### src/rtl/truth_table_sweeper.sv
// Steps a 4-input circuit through all 16 input vectors, samples its synchronized
// output at the end of each settle window and scores it against TRUTH_TABLE.
module truth_table_sweeper #(
  parameter logic [15:0] TRUTH_TABLE   = 16'h2C26,
  parameter int          SETTLE_CYCLES = 4,
  parameter int          SYNC_STAGES   = 2
) (
  input  logic        clk,
  input  logic        rst_n,
  input  logic        start,
  input  logic        abort,
  output logic [3:0]  dut_in,
  input  logic        dut_out,
  output logic        busy,
  output logic        done,
  output logic        aborted,
  output logic        pass,
  output logic [15:0] mismatch_mask,
  output logic [4:0]  fail_count
);

  if (SETTLE_CYCLES < SYNC_STAGES + 1 || SETTLE_CYCLES > 255 ||
      SYNC_STAGES < 1 || SYNC_STAGES > 3) begin : g_param_check
    $error("truth_table_sweeper: SETTLE_CYCLES/SYNC_STAGES out of range");
  end

  typedef enum logic [1:0] {IDLE, SETTLE, DONE} state_t;

  localparam logic [7:0] LAST_CNT = 8'(SETTLE_CYCLES - 1);

  state_t                 state_q, state_d;
  logic [7:0]             cnt_q, cnt_d;
  logic [3:0]             vec_q, vec_d;
  logic [15:0]            mask_q, mask_d;
  logic [4:0]             fcnt_q, fcnt_d;
  logic                   pass_q, pass_d;
  logic                   abrt_q, abrt_d;
  logic [SYNC_STAGES-1:0] sync_q;
  logic                   miss;

  always_ff @(posedge clk or negedge rst_n) begin
    if (!rst_n) begin
      state_q <= IDLE;
      cnt_q   <= '0;
      vec_q   <= '0;
      mask_q  <= '0;
      fcnt_q  <= '0;
      pass_q  <= 1'b0;
      abrt_q  <= 1'b0;
      sync_q  <= '0;
    end else begin
      state_q   <= state_d;
      cnt_q     <= cnt_d;
      vec_q     <= vec_d;
      mask_q    <= mask_d;
      fcnt_q    <= fcnt_d;
      pass_q    <= pass_d;
      abrt_q    <= abrt_d;
      sync_q[0] <= dut_out;
      for (int i = 1; i < SYNC_STAGES; i++) sync_q[i] <= sync_q[i-1];
    end
  end

  assign miss = sync_q[SYNC_STAGES-1] ^ TRUTH_TABLE[vec_q];

  always_comb begin
    state_d = state_q;
    cnt_d   = cnt_q;
    vec_d   = vec_q;
    mask_d  = mask_q;
    fcnt_d  = fcnt_q;
    pass_d  = pass_q;
    abrt_d  = abrt_q;
    unique case (state_q)
      IDLE: begin
        // start has priority over a coincident abort
        if (start) begin
          state_d = SETTLE;
          cnt_d   = '0;
          vec_d   = '0;
          mask_d  = '0;
          fcnt_d  = '0;
          pass_d  = 1'b0;
          abrt_d  = 1'b0;
        end
      end
      SETTLE: begin
        // abort discards a sample landing in the same cycle
        if (abort) begin
          state_d = IDLE;
          abrt_d  = 1'b1;
        end else if (cnt_q == LAST_CNT) begin
          cnt_d = '0;
          if (miss) begin
            mask_d[vec_q] = 1'b1;
            fcnt_d        = fcnt_q + 5'd1;
          end
          if (vec_q == 4'd15) begin
            state_d = DONE;
            pass_d  = (fcnt_d == 5'd0);
          end else begin
            vec_d = vec_q + 4'd1;
          end
        end else begin
          cnt_d = cnt_q + 8'd1;
        end
      end
      DONE:    state_d = IDLE;
      default: state_d = IDLE;
    endcase
  end

  assign dut_in        = vec_q;
  assign busy          = (state_q == SETTLE);
  assign done          = (state_q == DONE);
  assign aborted       = abrt_q;
  assign pass          = pass_q;
  assign mismatch_mask = mask_q;
  assign fail_count    = fcnt_q;

endmodule

### config.mk
export PLATFORM = asap7
export DESIGN_NAME = truth_table_sweeper
export DESIGN_NICKNAME = d
export VERILOG_FILES = /design/src/rtl/truth_table_sweeper.sv
export SDC_FILE = /design/constraint.sdc
export NUM_CORES = 1
export LEC_CHECK = 0
export BUFFER_PORTS_ARGS = -buffer_cell BUFx2_ASAP7_75t_R
export CAP_MARGIN = 20
export CORE_UTILIZATION = 30
export CORNER = BC
export CTS_CLUSTER_DIAMETER = 50
export DETAILED_ROUTE_END_ITERATION = 7
export GPL_ROUTABILITY_DRIVEN = 0
export GPL_TIMING_DRIVEN = 0
export PLACE_DENSITY = 0.6
export SYNTH_ARGS = -nofsm -noshare
export SYNTH_HDL_FRONTEND = slang
export SYNTH_SLANG_ARGS = --single-unit
### constraint.sdc
# times in ps, capacitances in fF
create_clock -name clk -period 420 [get_ports clk]
set_input_delay 21 -clock clk [delete_from_list [all_inputs] [get_ports clk]]
set_output_delay 21 -clock clk [all_outputs]
set_load 2 [all_outputs]
### asap7_excerpts/config.mk
# Excerpt of asap7/config.mk
# A value set with ?= is a default, which the design's own settings replace.
export DONT_USE_CELLS          = *x1p*_ASAP7* *xp*_ASAP7*
export DONT_USE_CELLS          += SDF* ICG*
export IO_PLACER_H             ?= M4
export IO_PLACER_V             ?= M5
export MIN_ROUTING_LAYER       ?= M2
export MIN_CLK_ROUTING_LAYER   ?= M4
export MAX_ROUTING_LAYER       ?= M7
### asap7_excerpts/tech.lef
# Excerpt of asap7/lef/asap7_tech_1x_201209.lef
LAYER M2
  TYPE ROUTING ;
  DIRECTION HORIZONTAL ;
  WIDTH 0.018 ;
  PITCH 0.045 0.036 ;
END M2
LAYER M3
  TYPE ROUTING ;
  DIRECTION VERTICAL ;
  PITCH 0.036 ;
  WIDTH 0.018 ;
END M3
LAYER M4
  TYPE ROUTING ;
  DIRECTION HORIZONTAL ;
  PITCH 0.048 ;
  WIDTH 0.024 ;
END M4
LAYER M5
  TYPE ROUTING ;
  DIRECTION VERTICAL ;
  PITCH 0.048 ;
  WIDTH 0.024 ;
END M5
LAYER M6
  TYPE ROUTING ;
  DIRECTION HORIZONTAL ;
  PITCH 0.064 ;
  WIDTH 0.032 ;
END M6
LAYER M7
  TYPE ROUTING ;
  DIRECTION VERTICAL ;
  PITCH 0.064 ;
  WIDTH 0.032 ;
  TYPE ROUTING ;
  DIRECTION VERTICAL ;
END M7
# Excerpt of asap7/lef/asap7sc7p5t_28_R_1x_220121a.lef
SITE asap7sc7p5t
  CLASS CORE ;
  SIZE 0.054 BY 0.270 ;
END asap7sc7p5t
### asap7_excerpts/setRC.tcl
# Excerpt of asap7/setRC.tcl
# kohm/um and fF/um, for estimates until the routed wires are extracted.
set_layer_rc -layer M2 -resistance 4.62311E-02 -capacitance 1.84542E-01
set_layer_rc -layer M3 -resistance 3.63251E-02 -capacitance 1.53955E-01
set_layer_rc -layer M4 -resistance 2.03083E-02 -capacitance 1.89434E-01
set_layer_rc -layer M5 -resistance 1.93005E-02 -capacitance 1.71593E-01
set_layer_rc -layer M6 -resistance 1.18619E-02 -capacitance 1.76146E-01
set_layer_rc -layer M7 -resistance 1.25311E-02 -capacitance 1.47030E-01
set_wire_rc -signal -resistance 3.23151E-02 -capacitance 1.73323E-01
set_wire_rc -clock -resistance 5.13971E-02 -capacitance 1.44549E-01
### asap7_excerpts/cells.lib
/* An excerpt, not the whole library; the values are those that the flow read. Cells: for some kinds
   of gate, the type with the most instances after synthesis (run 1). Some cells of the worst setup
   path after layout (run 1) are included. Delay tables are given for some arcs of that path, cut to
   the rows and columns near its slews and loads. Of an arc's conditions, only those that set its
   delay on the path are kept. All files have the units and conditions of the first. Other cells,
   attributes and tables are omitted. */
/* asap7/lib/NLDM/asap7sc7p5t_AO_RVT_FF_nldm_211120.lib.gz */
library (asap7sc7p5t_AO_RVT_FF_nldm_211120) {
  delay_model : table_lookup;
  capacitive_load_unit (1,ff);
  leakage_power_unit : "1pW";
  time_unit : "1ps";
  voltage_unit : "1V";
  input_threshold_pct_fall : 50;
  input_threshold_pct_rise : 50;
  nom_temperature : 0;
  nom_voltage : 0.77;
  output_threshold_pct_fall : 50;
  output_threshold_pct_rise : 50;
  slew_lower_threshold_pct_fall : 10;
  slew_lower_threshold_pct_rise : 10;
  slew_upper_threshold_pct_fall : 90;
  slew_upper_threshold_pct_rise : 90;
  operating_conditions (PVT_0P77V_0C) {
    process : 1;
    temperature : 0;
    voltage : 0.77;
  }
  lu_table_template (delay_template_7x7_x1) {
    variable_1 : input_net_transition;
    variable_2 : total_output_net_capacitance;
  }
  cell (AO31x2_ASAP7_75t_R) {
    area : 0.23328;
    pin (Y) {
      direction : output;
      function : "(A1 * A2 * A3) + (B)";
      timing () {
        related_pin : "A3";
        timing_sense : positive_unate;
        timing_type : combinational;
        cell_fall (delay_template_7x7_x1) {
          index_1 ("20, 40, 80");
          index_2 ("2.88, 5.76");
          values ( \
            "20.6179, 24.4408", \
            "24.0486, 27.9154", \
            "28.9709, 32.9976" \
          );
        }
      }
    }
    pin (A1) {
      direction : input;
      capacitance : 1.23661;
      rise_capacitance : 1.22024;
      fall_capacitance : 1.23661;
    }
    pin (A2) {
      direction : input;
      capacitance : 1.15767;
      rise_capacitance : 1.15767;
      fall_capacitance : 1.15603;
    }
    pin (A3) {
      direction : input;
      capacitance : 1.1476;
      rise_capacitance : 1.1476;
      fall_capacitance : 1.14603;
    }
    pin (B) {
      direction : input;
      capacitance : 0.995971;
      rise_capacitance : 0.995971;
      fall_capacitance : 0.99529;
    }
  }
}
/* asap7/lib/NLDM/asap7sc7p5t_INVBUF_RVT_FF_nldm_220122.lib.gz */
library (asap7sc7p5t_INVBUF_RVT_FF_nldm_211120) {
  lu_table_template (delay_template_7x7_x1) {
    variable_1 : input_net_transition;
    variable_2 : total_output_net_capacitance;
  }
  cell (INVx1_ASAP7_75t_R) {
    area : 0.04374;
    leakage_power () {
      value : 32.6162;
    }
    pin (Y) {
      direction : output;
      function : "!A";
    }
    pin (A) {
      direction : input;
      capacitance : 0.683716;
      rise_capacitance : 0.683678;
      fall_capacitance : 0.683716;
    }
  }
  cell (INVx3_ASAP7_75t_R) {
    area : 0.0729;
    pin (Y) {
      direction : output;
      function : "!A";
      timing () {
        related_pin : "A";
        timing_sense : negative_unate;
        timing_type : combinational;
        cell_fall (delay_template_7x7_x1) {
          index_1 ("40, 80, 160");
          index_2 ("2.88, 5.76");
          values ( \
            "10.3766, 14.8628", \
            "12.9761, 18.9832", \
            "15.8353, 23.78" \
          );
        }
      }
    }
    pin (A) {
      direction : input;
      capacitance : 1.95945;
      rise_capacitance : 1.95867;
      fall_capacitance : 1.95945;
    }
  }
}
/* asap7/lib/NLDM/asap7sc7p5t_OA_RVT_FF_nldm_211120.lib.gz */
library (asap7sc7p5t_OA_RVT_FF_nldm_211120) {
  lu_table_template (delay_template_7x7_x1) {
    variable_1 : input_net_transition;
    variable_2 : total_output_net_capacitance;
  }
  cell (OA211x2_ASAP7_75t_R) {
    area : 0.11664;
    pin (Y) {
      direction : output;
      function : "(A1 * B * C) + (A2 * B * C)";
      timing () {
        related_pin : "B";
        timing_sense : positive_unate;
        timing_type : combinational;
        when : "(A1 * A2 * C)";
        cell_fall (delay_template_7x7_x1) {
          index_1 ("10, 20");
          index_2 ("1.44, 2.88");
          values ( \
            "27.1545, 30.0301", \
            "30.2822, 33.1619" \
          );
        }
      }
    }
    pin (A1) {
      direction : input;
      capacitance : 0.541166;
      rise_capacitance : 0.536639;
      fall_capacitance : 0.541166;
    }
    pin (A2) {
      direction : input;
      capacitance : 0.570419;
      rise_capacitance : 0.570067;
      fall_capacitance : 0.570419;
    }
    pin (B) {
      direction : input;
      capacitance : 0.437017;
      rise_capacitance : 0.437017;
      fall_capacitance : 0.430291;
    }
    pin (C) {
      direction : input;
      capacitance : 0.447261;
      rise_capacitance : 0.447261;
      fall_capacitance : 0.439142;
    }
  }
  cell (OAI22x1_ASAP7_75t_R) {
    area : 0.1458;
    leakage_power () {
      value : 120.078;
    }
    pin (Y) {
      direction : output;
      function : "(!A1 * !A2) + (!B1 * !B2)";
      timing () {
        related_pin : "B2";
        timing_sense : negative_unate;
        timing_type : combinational;
        when : "(A1 * A2 * !B1)";
        cell_rise (delay_template_7x7_x1) {
          index_1 ("10, 20, 40");
          index_2 ("0.72, 1.44, 2.88");
          values ( \
            "10.5679, 12.4544, 16.2053", \
            "13.3828, 15.5821, 19.3316", \
            "17.3415, 20.1724, 25.0231" \
          );
        }
      }
    }
    pin (A1) {
      direction : input;
      capacitance : 1.19764;
      rise_capacitance : 1.18129;
      fall_capacitance : 1.19764;
    }
    pin (A2) {
      direction : input;
      capacitance : 1.33519;
      rise_capacitance : 1.33519;
      fall_capacitance : 1.33423;
    }
    pin (B1) {
      direction : input;
      capacitance : 1.10439;
      rise_capacitance : 1.10301;
      fall_capacitance : 1.10439;
    }
    pin (B2) {
      direction : input;
      capacitance : 1.24926;
      rise_capacitance : 1.24926;
      fall_capacitance : 1.23281;
    }
  }
}
/* asap7/lib/NLDM/asap7sc7p5t_SIMPLE_RVT_FF_nldm_211120.lib.gz */
library (asap7sc7p5t_SIMPLE_RVT_FF_nldm_250407) {
  lu_table_template (delay_template_7x7) {
    variable_1 : input_net_transition;
    variable_2 : total_output_net_capacitance;
  }
  cell (OR3x2_ASAP7_75t_R) {
    area : 0.10206;
    pin (Y) {
      direction : output;
      function : "(A) + (B) + (C)";
      timing () {
        related_pin : "C";
        timing_sense : positive_unate;
        timing_type : combinational;
        cell_fall (delay_template_7x7) {
          index_1 ("5, 10, 20");
          index_2 ("1.44, 2.88, 5.76, 11.52, 23.04");
          values ( \
            "24.4282, 27.352, 32.0677, 39.999, 54.1627", \
            "25.3237, 28.2422, 32.9567, 40.8896, 55.0685", \
            "27.023, 29.9376, 34.6591, 42.5824, 56.7753" \
          );
        }
      }
    }
    pin (A) {
      direction : input;
      capacitance : 0.654571;
      rise_capacitance : 0.654571;
      fall_capacitance : 0.653536;
    }
    pin (B) {
      direction : input;
      capacitance : 0.613134;
      rise_capacitance : 0.601292;
      fall_capacitance : 0.613134;
    }
    pin (C) {
      direction : input;
      capacitance : 0.643408;
      rise_capacitance : 0.630368;
      fall_capacitance : 0.643408;
    }
  }
}
/* asap7/lib/NLDM/asap7sc7p5t_SEQ_RVT_FF_nldm_220123.lib */
library (asap7sc7p5t_SEQ_RVT_FF_nldm_220123) {
  lu_table_template (delay_template_7x7) {
    variable_1 : input_net_transition;
    variable_2 : total_output_net_capacitance;
  }
  cell (DFFASRHQNx1_ASAP7_75t_R) {
    area : 0.37908;
    leakage_power () {
      value : 190.671;
    }
    pin (QN) {
      direction : output;
      function : "IQN";
      timing () {
        related_pin : "CLK";
        timing_sense : non_unate;
        timing_type : rising_edge;
        cell_rise (delay_template_7x7) {
          index_1 ("20, 40");
          index_2 ("5.76, 11.52");
          values ( \
            "60.2201, 76.7139", \
            "64.1477, 80.6348" \
          );
        }
      }
    }
    pin (CLK) {
      direction : input;
      capacitance : 0.503152;
      rise_capacitance : 0.503152;
      fall_capacitance : 0.502958;
    }
    pin (D) {
      direction : input;
      capacitance : 0.623429;
      rise_capacitance : 0.623429;
      fall_capacitance : 0.620511;
    }
    pin (RESETN) {
      direction : input;
      capacitance : 0.802909;
      rise_capacitance : 0.802909;
      fall_capacitance : 0.800303;
    }
    pin (SETN) {
      direction : input;
      capacitance : 1.16446;
      rise_capacitance : 1.16211;
      fall_capacitance : 1.16446;
    }
    ff (IQN,IQNN) {
      clear : "!SETN";
      clocked_on : "CLK";
      next_state : "!D";
      preset : "!RESETN";
    }
  }
}
---- After elaboration in Yosys (flattened, before gate mapping) ----
Memory sizes are Yosys's and may differ from the RTL's.
Index checks and enable logic that the tools add are counted.
storage, ports and cells
  register bits ........................... 39
  memory bits (read-only) ................. 16
  output and inout bits ................... 29
  word-level logic and storage cells ...... 77
  memories ................................ 1
operators by class
  add/sub/neg operators ................... 3
  $lt $le $gt $ge ......................... 2
  equal/unequal tests ..................... 13
  multiplexer cells ....................... 37
  bitwise gates (word level) .............. 2
  reduce and logical (&&, ||, !) cells .... 11
memory list
  memory           words  width  rd ports  clocked after memory_dff  write ports  line  RTL
  (no name shown)  16     1      1         0                         0            64    assign miss = sync_q[SYNC_STAGES-1] ^ TRUTH_TABLE[vec_q];
operator list
  cell                 count
  $mux 16              4
  $mux 5               7
  $pmux 16 s2          1
  $mux 8               3
  $mux 4               4
  $or 16x16->16        1
  $pmux 8 s2           1
  $reduce_and 5->1     3
  $pmux 5 s2           1
  $reduce_and 3->1     3
  $add 8x1->8 const B  1
  $eq 8x2->1 const B   1
  $mux 2               4
  $ne 2x2->1 const B   4
  $pmux 4 s2           1
  $mux 1               7
  $ne 2x1->1 const B   3
  $ne 3x2->1 const B   2
  $add 5x1->5 const B  1
  $logic_not 5->1      1
  $lt 4x5->1 const B   1
  $add 4x1->4 const B  1
  $demux 1 s4          1
  $eq 4x4->1 const B   1
  10 further kinds     11

---- Longest topological paths before layout ----
Gate-level depths: netlist (run 1).
  word-level depth ........................ 12
  depth in mapped cells ................... 7

---- Worst setup path before layout (run 1) ----
No wires, ideal clock.
  path kind ............................... reg2reg
  start ................................... reg vec_q[0] (netlist: dut_in[0])
  end ..................................... reg mask_q[0] (netlist: mismatch_mask[0])
  arrival time ............................ 197.3 ps
  required time ........................... 404.4 ps
  setup slack ............................. 207.1 ps
  cell stages (with the launch flop) ...... 7
  buffers on the path ..................... 0
  period minus slack after synthesis ...... 212.9 ps
  cell sequence ........................... DFFASRHQNx1 > INVx3 > OA211x2 > OR3x2 > AO31x2 > OR3x2 > OAI22x1
between the ends
  cells in the longest elaborated chain, start to end .. 9
  elaborated cells on any way between the ends .. 15
  those cells by class .................... order compare (2); eq/ne (1); mux (7); bitwise (2); reduce/logical (2); memory (1)
RTL lines
  what                                                                   line  RTL
  from (decl)                                                            33    logic [3:0] vec_q, vec_d;
  from (signal assigned)                                                 54    vec_q <= vec_d;
  $lt 4x5->1 (implied by the code) / $ge 4x1->1 (equally long branches)  95    mask_d[vec_q] = 1'b1;
  $logic_and 1x1->1 (implied by the code)                                95
  $mux 1 (implied by the code)                                           95
  $demux 1 s4                                                            95
  $or 16x16->16 (no line)                                                --
  $mux 16                                                                94    if (miss) begin
  $mux 16                                                                92    end else if (cnt_q == LAST_CNT) begin
  $mux 16                                                                89    if (abort) begin
  $pmux 16 s2                                                            74    unique case (state_q)
  to (signal assigned)                                                   55    mask_q <= mask_d;
  to (decl)                                                              34    logic [15:0] mask_q, mask_d;
Parallel ways exist; a longest one is shown, timed or not. The select of a mux whose other input is x is not followed.
A chain may end at the register's enable or synchronous reset.

---- Final worst setup path (run 1) ----
  start ................................... reg vec_q[0] (netlist: dut_in[0])
  end ..................................... reg mask_q[2] (netlist: mismatch_mask[2])
The elaborated chain is that of the path after synthesis.

---- Cells and area after synthesis (run 1), for the excerpt's cell types ----
cells by type
  cell type                      count  area of all instances (µm²)
  DFFASRHQNx1                    39     14.784
  INVx1                          25     1.094
  OAI22x1                        14     2.041
  OR3x2                          4      0.408
  OA211x2                        2      0.233
  INVx3                          2      0.146
  AO31x2                         1      0.233
  types not in the excerpt (26)  97     9.375
  all cells                      184    28.314

---- Slew, load and delay along the final worst setup path (run 1) ----
Extracted parasitics: loads include the wires, and delays are computed at the effective capacitance, not at the whole load.
start of the path
  path kind ............................... reg2reg
  launch clock arrival .................... 38.5 ps
arcs
  cell type    arc        edge in and out  input wire delay (ps)  input transition (ps)  fanout  output load (fF)  cell delay (ps)
  DFFASRHQNx1  CLK to QN  rise to rise     0.0                    27.1                   7       6.28              62.8
  INVx3        A to Y     rise to fall     0.8                    48.0                   6       4.66              13.7
  OA211x2      B to Y     fall to fall     0.1                    18.8                   2       2.29              31.4
  OR3x2        C to Y     fall to fall     0.3                    13.8                   6       5.83              33.4
  AO31x2       A3 to Y    fall to fall     0.4                    21.9                   7       5.55              23.7
  OR3x2        C to Y     fall to fall     1.7                    19.1                   4       5.25              33.5
  OAI22x1      B2 to Y    fall to rise     0.6                    20.6                   1       0.71              13.5
at the end point
  arrival time ............................ 254.6 ps
  required time ........................... 446.0 ps
  setup slack ............................. 191.4 ps

==> flow_summary.json, run 1 <==
{
  "dp_hpwl_microns": 382,
  "coreArea_sq_um": 91.3,
  "synth_area_leaders": "DFFASRHQNx1, OAI22x1, AO21x1",
  "critPathArrivalTime_ps": 255,
  "fin_skew_ps": 4.54,
  "io_pins": 34,
  "clock_path_buffers": 2,
  "cts_made_buffers": 5,
  "cts_tree": "built",
  "fin_crit_ps": 229,
  "tightest_slew_ps": 130,
  "htree_levels": 2,
  "finalCritPeriodShare_pct": 54.4,
  "hold_path.class": "input port to asynchronous set/reset pin",
  "hold_slack_ps": 0.308,
  "drtIter0Drc": 70,
  "fmax_ghz": 4.37,
  "crit_fanout": 7,
  "die_h_microns": 11.7,
  "startpoint": "dut_in[0]",
  "ys_seq_area_share_pct": 52.2,
  "grt_pass1_wl_microns": 871,
  "cts_setup_buffers": 0,
  "io_buffers": 33,
  "finalHoldViolCount": 0,
  "syn_to_final_growth_pct": 25.3,
  "synth_area_sq_um": 28.3,
  "clk_latency_ps": 41,
  "end_kind": "flop",
  "avgViaCountPerCell": 5.86,
  "dr.pass1.iters": 3,
  "cts_resized": 0,
  "ys_ff_latch": 39,
  "cts.sinks": 39,
  "drive_above_1_share_pct": 30.0,
  "synth_top_area_share_pct": 52.2,
  "ys_top_cells_by_count": "DFFASRHQNx1, INVx1, OAI22x1",
  "start_util_pct": 31.0,
  "setup_viol_count_final": 0,
  "syn_inst": 184,
  "ctsHoldBuffers": 4,
  "wl_per_cell_microns": 1.56,
  "async_reset_ff_share_pct": 100,
  "path_class": "flop to flop",
  "routed_wl_microns": 527,
  "drc": 0,
  "synth_cell_types": 33,
  "finalMaxSlewViolations": 0,
  "slew-limit-headroom_pct": 59.5,
  "synth.most_common_cell": "DFFASRHQNx1",
  "groute.usage.overall_pct": 4.82,
  "p_leak_uw": 0.0158,
  "fin_tns_setup_ps": 0,
  "avgSynthCellArea_sq_um": 0.154,
  "required_ps": 446,
  "die_w_microns": 11.7,
  "rsz0062_at_grt": "false",
  "nets": 271,
  "synth_largest_area_cell": "DFFASRHQNx1",
  "power.density_mw_per_mm2": 6160,
  "fin_util_pct": 38.9,
  "dieArea_sq_um": 137,
  "irDropWorstVdd_v": 0.00167,
  "row_count": 35,
  "synth-warning-count": 1,
  "grt_overflow": 0,
  "cts.clk_slew.worst_paths_ps": 31,
  "grt_max_degree": 40,
  "vias": 1976,
  "antenna_cells": 0,
  "status": "finished clean",
  "grt_pass1_vias": 1875,
  "ant_nets": 0,
  "start_kind": "flop",
  "r2r_start": "dut_in[0]",
  "cts_root_buffer": "BUFx2",
  "maxCapViolCount": 0,
  "synth_flop_cell": "DFFASRHQNx1"
}
==> final cells by class <==
cell class / count / area [sq um]
tap: 70 / 2.04
clock inverter: 2 / 0.175
tie: 39 / 1.71
timing repair buffer: 37 / 2.70
clock buffer: 6 / 0.598
buffer: 5 / 0.452
multi-input combinational: 109 / 11.6
sequential: 39 / 14.8
fill: 474 / 55.9
inverter: 30 / 1.44
==> cells in the final DEF (no fill, tap or decap), types with 2 or more instances in the layout <==
master,netlist,layout
OR3x1,7,7
OR3x2,4,4
OA21x2,4,4
AND2x2,4,4
NOR2x1,6,6
OR4x1,2,2
DFFASRHQNx1,39,39
NAND2x1,10,10
INVx1,25,25
XNOR2x2,2,2
OR2x2,6,6
BUFx2,3,45
AO21x1,13,13
OA211x2,2,2
AND3x1,11,11
AOI21x1,3,3
OAI21x1,6,6
OAI22x1,14,14
INVx3,2,3
AND4x1,4,4
AO32x1,2,2
AO22x1,2,2
AND5x1,2,2
TIEHIx1,1,39
INVx2,2,2
==> state kept, by name, summed over array words and instances (netlist names) <==
| name | cells |
|---|---|
| mismatch_mask | 16 |
| cnt_q | 8 |
| fail_count | 5 |
| dut_in | 4 |
| state_q | 2 |
| sync_q | 2 |
| aborted | 1 |
| pass | 1 |
==> critical path: stages (launching register included) <==
cell,delay (ps)
DFFASRHQNx1,63
INVx3,14
OA211x2,31
OR3x2,33
AO31x2,24
OR3x2,33
OAI22x1,13
==> where the power goes <==
part / leakage [uW] / internal [uW] / switching, uW
clock: 0.000576 / 35.7 / 50.1
combinational: 0.0113 / 14.2 / 28.2
sequential: 0.00397 / 86.2 / 4.08
==> logic make-up (layout without fill, tap and decap cells) <==
| kind of cell | count (synthesis) | in the layout | synth area share, % |
|---|---|---|---|
| xor gates and xnor gates | 3 | 3 | 1.70 |
| and+or+nand+nor | 58 | 58 | 18.8 |
| buffers and inverters | 35 | 80 | 6.69 |
| AOI/OAI and AO/OA | 48 | 48 | 20.4 |
| other | 1 | 39 | 0.154 |
| DFF | 39 | 39 | 52.2 |
==> final timing paths <==
| check | endpoint | slack (ps) | cells past startpoint |
|---|---|---|---|
| worst max-delay path | mismatch_mask[2] | 191 | 6 |
| worst min-delay path | mismatch_mask[9] | 0.3 | 1 |
| worst max register to register | mismatch_mask[2] | 191 | 6 |
| worst min register to register | sync_q[1] | 32 | 1 |
| max in group asynchronous | fail_count[2] | 392 | 1 |
| min in group clk | aborted | 8 | 3 |
==> per-layer routing <==
layer	vias up	GRT usage (%)	share of wire (%)	routed length, microns
M1	757	-	-	-
M2	1105	11.1	41	216
M3	96	9.29	47	246
M4	18	2.00	9.3	49
M5	0	1.22	2.7	14
M6	0	0	0	0
M7	-	0	0	0
==> per-stage QoR <==
stage	power, uW	setup slack (ps)	instance area (sq um)	cells
after floorplan	125	207	30.0	222
after global placement	135	197	34.4	325
after detailed placement	135	197	34.4	325
after CTS	221	192	35.5	337
after global routing	227	185	35.5	337
final	219	191	35.5	337
No activity file was read; power rests on OpenSTA's default activity.
==> inputs of run 2 (changes only) <==
==> constraint.sdc (replaced) <==
# times in ps, capacitances in fF
create_clock -name clk -period 225 [get_ports clk]
set_input_delay 11.25 -clock clk [delete_from_list [all_inputs] [get_ports clk]]
set_output_delay 11.25 -clock clk [all_outputs]
set_load 2 [all_outputs]
==> flow_summary.json, run 2 (synthesis gave the netlist of run 1 again) <==
{
  "status": "finished clean",
  "p_leak_uw": 0.0169,
  "die_w_microns": 11.7,
  "dr.pass1.iters": 2,
  "crit_fanout": 7,
  "grt_util_m3_pct": 9.45,
  "mostFrequentLayoutCells": "BUFx2, DFFASRHQNx1, TIEHIx1, INVx1, OAI22x1",
  "combPwrFrac_pct": 20.8,
  "tightest_slew_ps": 129,
  "fin_crit_ps": 220,
  "grt_overflow": 0,
  "final_cells": 346,
  "grt_pass1_wl_microns": 882,
  "critPathTopFamily": "compound AO/OA/AOI/OAI gates",
  "slew-limit-headroom_pct": 59.8,
  "finalCritPeriodShare_pct": 98.0,
  "start_kind": "flop",
  "crit_buf_inv": 0,
  "grt_use_m2_pct": 11.2,
  "maxCapViolCount": 0,
  "avgViaCountPerCell": 5.82,
  "start_util_pct": 31.0,
  "clkPwrFrac_pct": 38.7,
  "row_count": 35,
  "use_m4_pct": 2.03,
  "cts_root_buffer": "BUFx2",
  "path_class": "flop to flop",
  "final_common_cell": "BUFx2",
  "clk_latency_ps": 41,
  "power.switching_uw": 155,
  "pre_cts_ws_ps": 2.36,
  "coreArea_sq_um": 91.3,
  "dp_hpwl_microns": 382,
  "crit_path_cell_trace": "OA211x2, OR3x2, AO31x2, OR3x2, OAI22x1",
  "nets": 280,
  "critical-path-max-stage-delay_ps": 63,
  "nFillCells": 479,
  "groute.usage.overall_pct": 4.89,
  "syn_to_final_growth_pct": 28.2,
  "cp_slowest_cell": "DFFASRHQNx1",
  "placed_cells": 325,
  "finalHoldViolCount": 0,
  "cts_tree": "built",
  "io_buffers": 33,
  "required_ps": 251,
  "clock_path_buffers": 2,
  "drtIter0Drc": 55,
  "p_int_uw": 259,
  "fin_skew_ps": 4.87,
  "critPathArrivalTime_ps": 246,
  "finalMaxSlewViolations": 0,
  "cts.clk_slew.worst_paths_ps": 31,
  "cts_made_buffers": 5,
  "worst_slack_ps": 4.56,
  "top_usage_layer": "M2",
  "die_h_microns": 11.7,
  "dieArea_sq_um": 137,
  "io_pins": 34,
  "htree_levels": 2,
  "vias": 2015,
  "irDropWorstVdd_v": 0.00309,
  "total_power_uw": 415,
  "routed_wl_microns": 535,
  "end_kind": "flop",
  "hold_slack_ps": 1.24,
  "antenna_cells": 0,
  "p_sw_share_pct": 37.5,
  "wl_per_cell_microns": 1.55,
  "drc": 0,
  "cp_common_cell": "OR3x2",
  "largest_reg_flops": 16,
  "grt_max_degree": 40,
  "hold_path.class": "input port to asynchronous set/reset pin",
  "fmax_ghz": 4.54,
  "cts.sinks": 39,
  "drive_above_1_share_pct": 32.2,
  "fin_tns_setup_ps": 0,
  "power.density_mw_per_mm2": 11400,
  "ant_nets": 0,
  "grt_pass1_vias": 1901,
  "seqPwrFrac_pct": 40.5,
  "setup_viol_count_final": 0
}
-- run 2: changes by cell type in the layout (fill, tap and decap cells not counted), sizes merged --
cell | before | now
BUF | 48 | 57
-- run 2: per-stage QoR --
| step | utilization [%] | cell area (sq um) |
|---|---|---|
| after floorplan | - | 30.0 |
| after global placement | 37.7 | 34.4 |
| after detailed placement | 37.7 | 34.4 |
| after CTS | 39.2 | 35.8 |
| after global routing | 39.7 | 36.3 |
| final | 39.7 | 36.3 |
-- run 2: routing by layer --
layer,share of wire (%),routed length [microns],vias up
M1,-,-,775
M2,40,216,1124
M3,47,251,96
M4,9.7,52,20
M5,2.8,15,0
M6,0,0,0
M7,0,0,-
-- run 2: repair_timing --
action | 4_1_cts | 5_1_grt
resized for setup | 0 | 0
setup endpoints to repair | 7 | 16
hold buffers | 6 | 0
setup buffers | 2 | 6
endpoints found under the hold margin | 41 | 0
pin swaps | 1 | 5
-- run 2: worst paths after layout --
path                            startpoint          endpoint  slack, ps  cells past startpoint
worst max-delay path             dut_in[2]  mismatch_mask[2]          5                      5
worst min-delay path                 rst_n  mismatch_mask[9]          1                      2
worst max register to register   dut_in[2]  mismatch_mask[2]          5                      5
worst min register to register   sync_q[0]         sync_q[1]         32                      1
max in group asynchronous            rst_n     fail_count[2]        195                      2
min in group clk                   dut_out         sync_q[0]          3                      4
-- run 2: cell type report --
class,count,area (sq um),area share (%)
clock inverter,2,0.175,0.482
sequential,39,14.8,40.7
clock buffer,6,0.598,1.65
timing repair buffer,47,3.60,9.92
tap,70,2.04,5.62
buffer,4,0.365,1.00
inverter,30,1.44,3.98
tie,39,1.71,4.70
multi-input combinational,109,11.6,31.9
-- run 2: power by group through the flow --
| stage | registers [uW] | clock network (uW) | logic [uW] |
|---|---|---|---|
| after floorplan | 173 | 0 | 60.1 |
| after global placement | 174 | 0 | 77.5 |
| after detailed placement | 174 | 0 | 77.6 |
| after CTS | 169 | 164 | 80.4 |
| after global routing | 168 | 171 | 90.9 |
| final | 168 | 160 | 86.4 |
==> inputs of run 3 (changes only) <==
--- a/config.mk
+++ b/config.mk
@@ -5,6 +5,7 @@
 export SDC_FILE = /design/constraint.sdc
 export NUM_CORES = 1
 export LEC_CHECK = 0
+export ABC_AREA = 1
 export BUFFER_PORTS_ARGS = -buffer_cell BUFx2_ASAP7_75t_R
 export CAP_MARGIN = 20
 export CORE_UTILIZATION = 30
==> flow_summary.json, run 3 <==
{
  "routed_wl_microns": 660,
  "nets": 359,
  "combPwrFrac_pct": 56.7,
  "synth_area_sq_um": 35.3,
  "ant_nets": 0,
  "fmax_ghz": 4.61,
  "crit_end": "mismatch_mask[1]",
  "final_cells": 433,
  "placed_cells": 406,
  "worst_slack_ps": 8.14,
  "required_ps": 254,
  "hold_path.class": "input port to asynchronous set/reset pin",
  "io_buffers": 33,
  "dr.pass1.iters": 2,
  "status": "finished clean",
  "power.density_mw_per_mm2": 25700,
  "fin_skew_ps": 2.37,
  "synth_xor_area_share_pct": 3.63,
  "grt_pass1_vias": 2263,
  "vias": 2392,
  "cts_root_buffer": "BUFx4",
  "grt_overflow": 0,
  "syn_to_final_growth_pct": 26.1,
  "fin_tns_setup_ps": 0,
  "power.switching_uw": 522,
  "synth_comb_area_leader": "simple AND/OR/NAND/NOR gates",
  "synth_area_leaders": "DFFASRHQNx1, NAND2x1, NOR2x1",
  "final_common_cell": "BUFx2",
  "wl_per_cell_microns": 1.52,
  "pre_cts_ws_ps": -15.7,
  "largest_reg_flops": 16,
  "finalHoldViolCount": 0,
  "crit_fanout": 10,
  "hold_slack_ps": 2.04,
  "row_count": 39,
  "drc": 0,
  "crit_path_cell_trace": "BUFx6f, INVx6, NOR2x2, NOR2x2, INVx2, AOI21x1, NOR2x2, NAND2x2, NAND2x2, BUFx6f, OA21x2, NOR2x2",
  "start_util_pct": 31.0,
  "grt_max_degree": 40,
  "synth_top_area_share_pct": 41.9,
  "mostFrequentLayoutCells": "BUFx2, INVx1, DFFASRHQNx1, TIEHIx1, NAND2x1",
  "dr_wl_m3_microns": 330,
  "worst-path-stages": 12,
  "htree_levels": 2,
  "coreArea_sq_um": 114,
  "critPathArrivalTime_ps": 246,
  "start_kind": "flop",
  "async_reset_ff_share_pct": 100,
  "avgViaCountPerCell": 5.52,
  "r2r-end": "mismatch_mask[1]",
  "m2Wirelength_microns": 273,
  "syn_inst": 257,
  "r2r_start": "dut_in[2]",
  "grt_pass1_wl_microns": 1070,
  "cp_common_cell": "NOR2x2",
  "startpoint": "dut_in[2]",
  "crit_buf_inv": 4,
  "synth.most_common_cell": "INVx1",
  "io_pins": 34,
  "die_w_microns": 12.8,
  "maxCapViolCount": 0,
  "wl_m4_microns": 46,
  "reg2reg_slack_ps": 8,
  "synth_largest_area_cell": "DFFASRHQNx1",
  "dp_hpwl_microns": 502,
  "irDropWorstVdd_v": 0.00691,
  "slew-limit-headroom_pct": 61.1,
  "ys_ff_latch": 39,
  "cts.sinks": 39,
  "seqPwrFrac_pct": 26.0,
  "dieArea_sq_um": 165,
  "fin_util_pct": 39.2,
  "avgSynthCellArea_sq_um": 0.137,
  "ys_top_cells_by_count": "INVx1, DFFASRHQNx1, NAND2x1, NOR2x1, OAI21x1",
  "p_int_uw": 621,
  "cts_tree": "built",
  "die_h_microns": 12.8,
  "cts_made_buffers": 5,
  "drive_above_1_share_pct": 36.6,
  "antenna_cells": 0,
  "end_kind": "flop",
  "fin_crit_ps": 217,
  "p_sw_share_pct": 45.7,
  "cts.clk_slew.worst_paths_ps": 18,
  "synth_flop_cell": "DFFASRHQNx1",
  "rsz0062_at_grt": "true",
  "critPathTopFamily": "simple AND/OR/NAND/NOR gates",
  "rr_worst_depth": 12,
  "synth_cell_types": 32,
  "p_leak_uw": 0.0230,
  "drtIter0Drc": 28,
  "clkPwrFrac_pct": 17.3,
  "ys_seq_area_share_pct": 41.9,
  "setup_viol_count_final": 0,
  "finalMaxSlewViolations": 0,
  "clk_latency_ps": 42,
  "synth-simple-area-share_pct": 27.5,
  "synth_compound_area_share_pct": 17.5,
  "critical-path-max-stage-delay_ps": 44,
  "finalCritPeriodShare_pct": 96.4,
  "groute.usage.overall_pct": 5.04,
  "synthAdderAreaFrac_pct": 0,
  "tightest_slew_ps": 124,
  "cp_slowest_cell": "DFFASRHQNx1",
  "path_class": "flop to flop",
  "synth-warning-count": 1,
  "clock_path_buffers": 2
}
## run 3: logic make-up after synthesis
| family | count (synthesis) |
|---|---|
| other cells | 1 |
| xor+xnor | 8 |
| flops | 39 |
| compound gates | 55 |
| buf+inv | 58 |
| simple gates | 96 |
## run 3: worst register-to-register path: stages (launching register included)
cell         delay (ps)
DFFASRHQNx1          44
BUFx6f               20
INVx6                10
NOR2x2               11
NOR2x2               14
INVx2                 9
AOI21x1              15
NOR2x2               15
NAND2x2              13
NAND2x2               9
BUFx6f               17
OA21x2               21
NOR2x2                7
## run 3: power groups by stage
stage               registers (uW)  logic (uW)  clock network (uW)
global placement               307         584                   0
CTS                            297         632                 200
detailed placement             307         589                   0
finish                         297         649                 197
floorplan                      303         492                   0
global route                   301         682                 209
## run 3: layer usage
metal	share of wire [%]	vias up	track usage, %
M4	7.0	21	1.76
M3	50	89	10.3
M1	-	962	-
M7	0	-	0
M6	0	0	0
M2	41	1320	11.5
M5	1.4	0	0.998
## run 3: worst min path at each step
stage	slack (ps)	end	startpoint
after detailed placement	12	sync_q[0]	dut_out
after global placement	12	sync_q[0]	dut_out
after global routing	3	cnt_q[7]	start
after floorplan	-6	aborted	rst_n
after CTS	1	sync_q[0]	dut_out
final	2	mismatch_mask[13]	rst_n
## run 3: repair_timing
action | in CTS | in global routing
gates cloned | 0 | 0
pin swaps | 3 | 3
hold buffers | 7 | 1
resized for setup | 1 | 4
setup endpoints to repair | 23 | 22
setup buffers | 8 | 3
hold endpoints to repair | 43 | 1
## run 3: layout make-up
type                            instances  area [sq um]
Fill cell                             601          69.2
Inverter                               51          2.52
Timing Repair Buffer                   52          4.01
Multi-Input combinational cell        159          17.5
Clock buffer                            7         0.919
Tap cell                               78          2.27
Buffer                                  7         0.773
Tie cell                               39          1.71
Sequential cell                        39          14.8
Clock inverter                          1        0.0729
## run 3: stage by stage
step	instance area, sq um	total power [uW]
final	44.5	1140
after global routing	44.5	1190
after CTS	44.0	1130
after detailed placement	41.6	896
after global placement	41.6	891
after floorplan	37.0	795
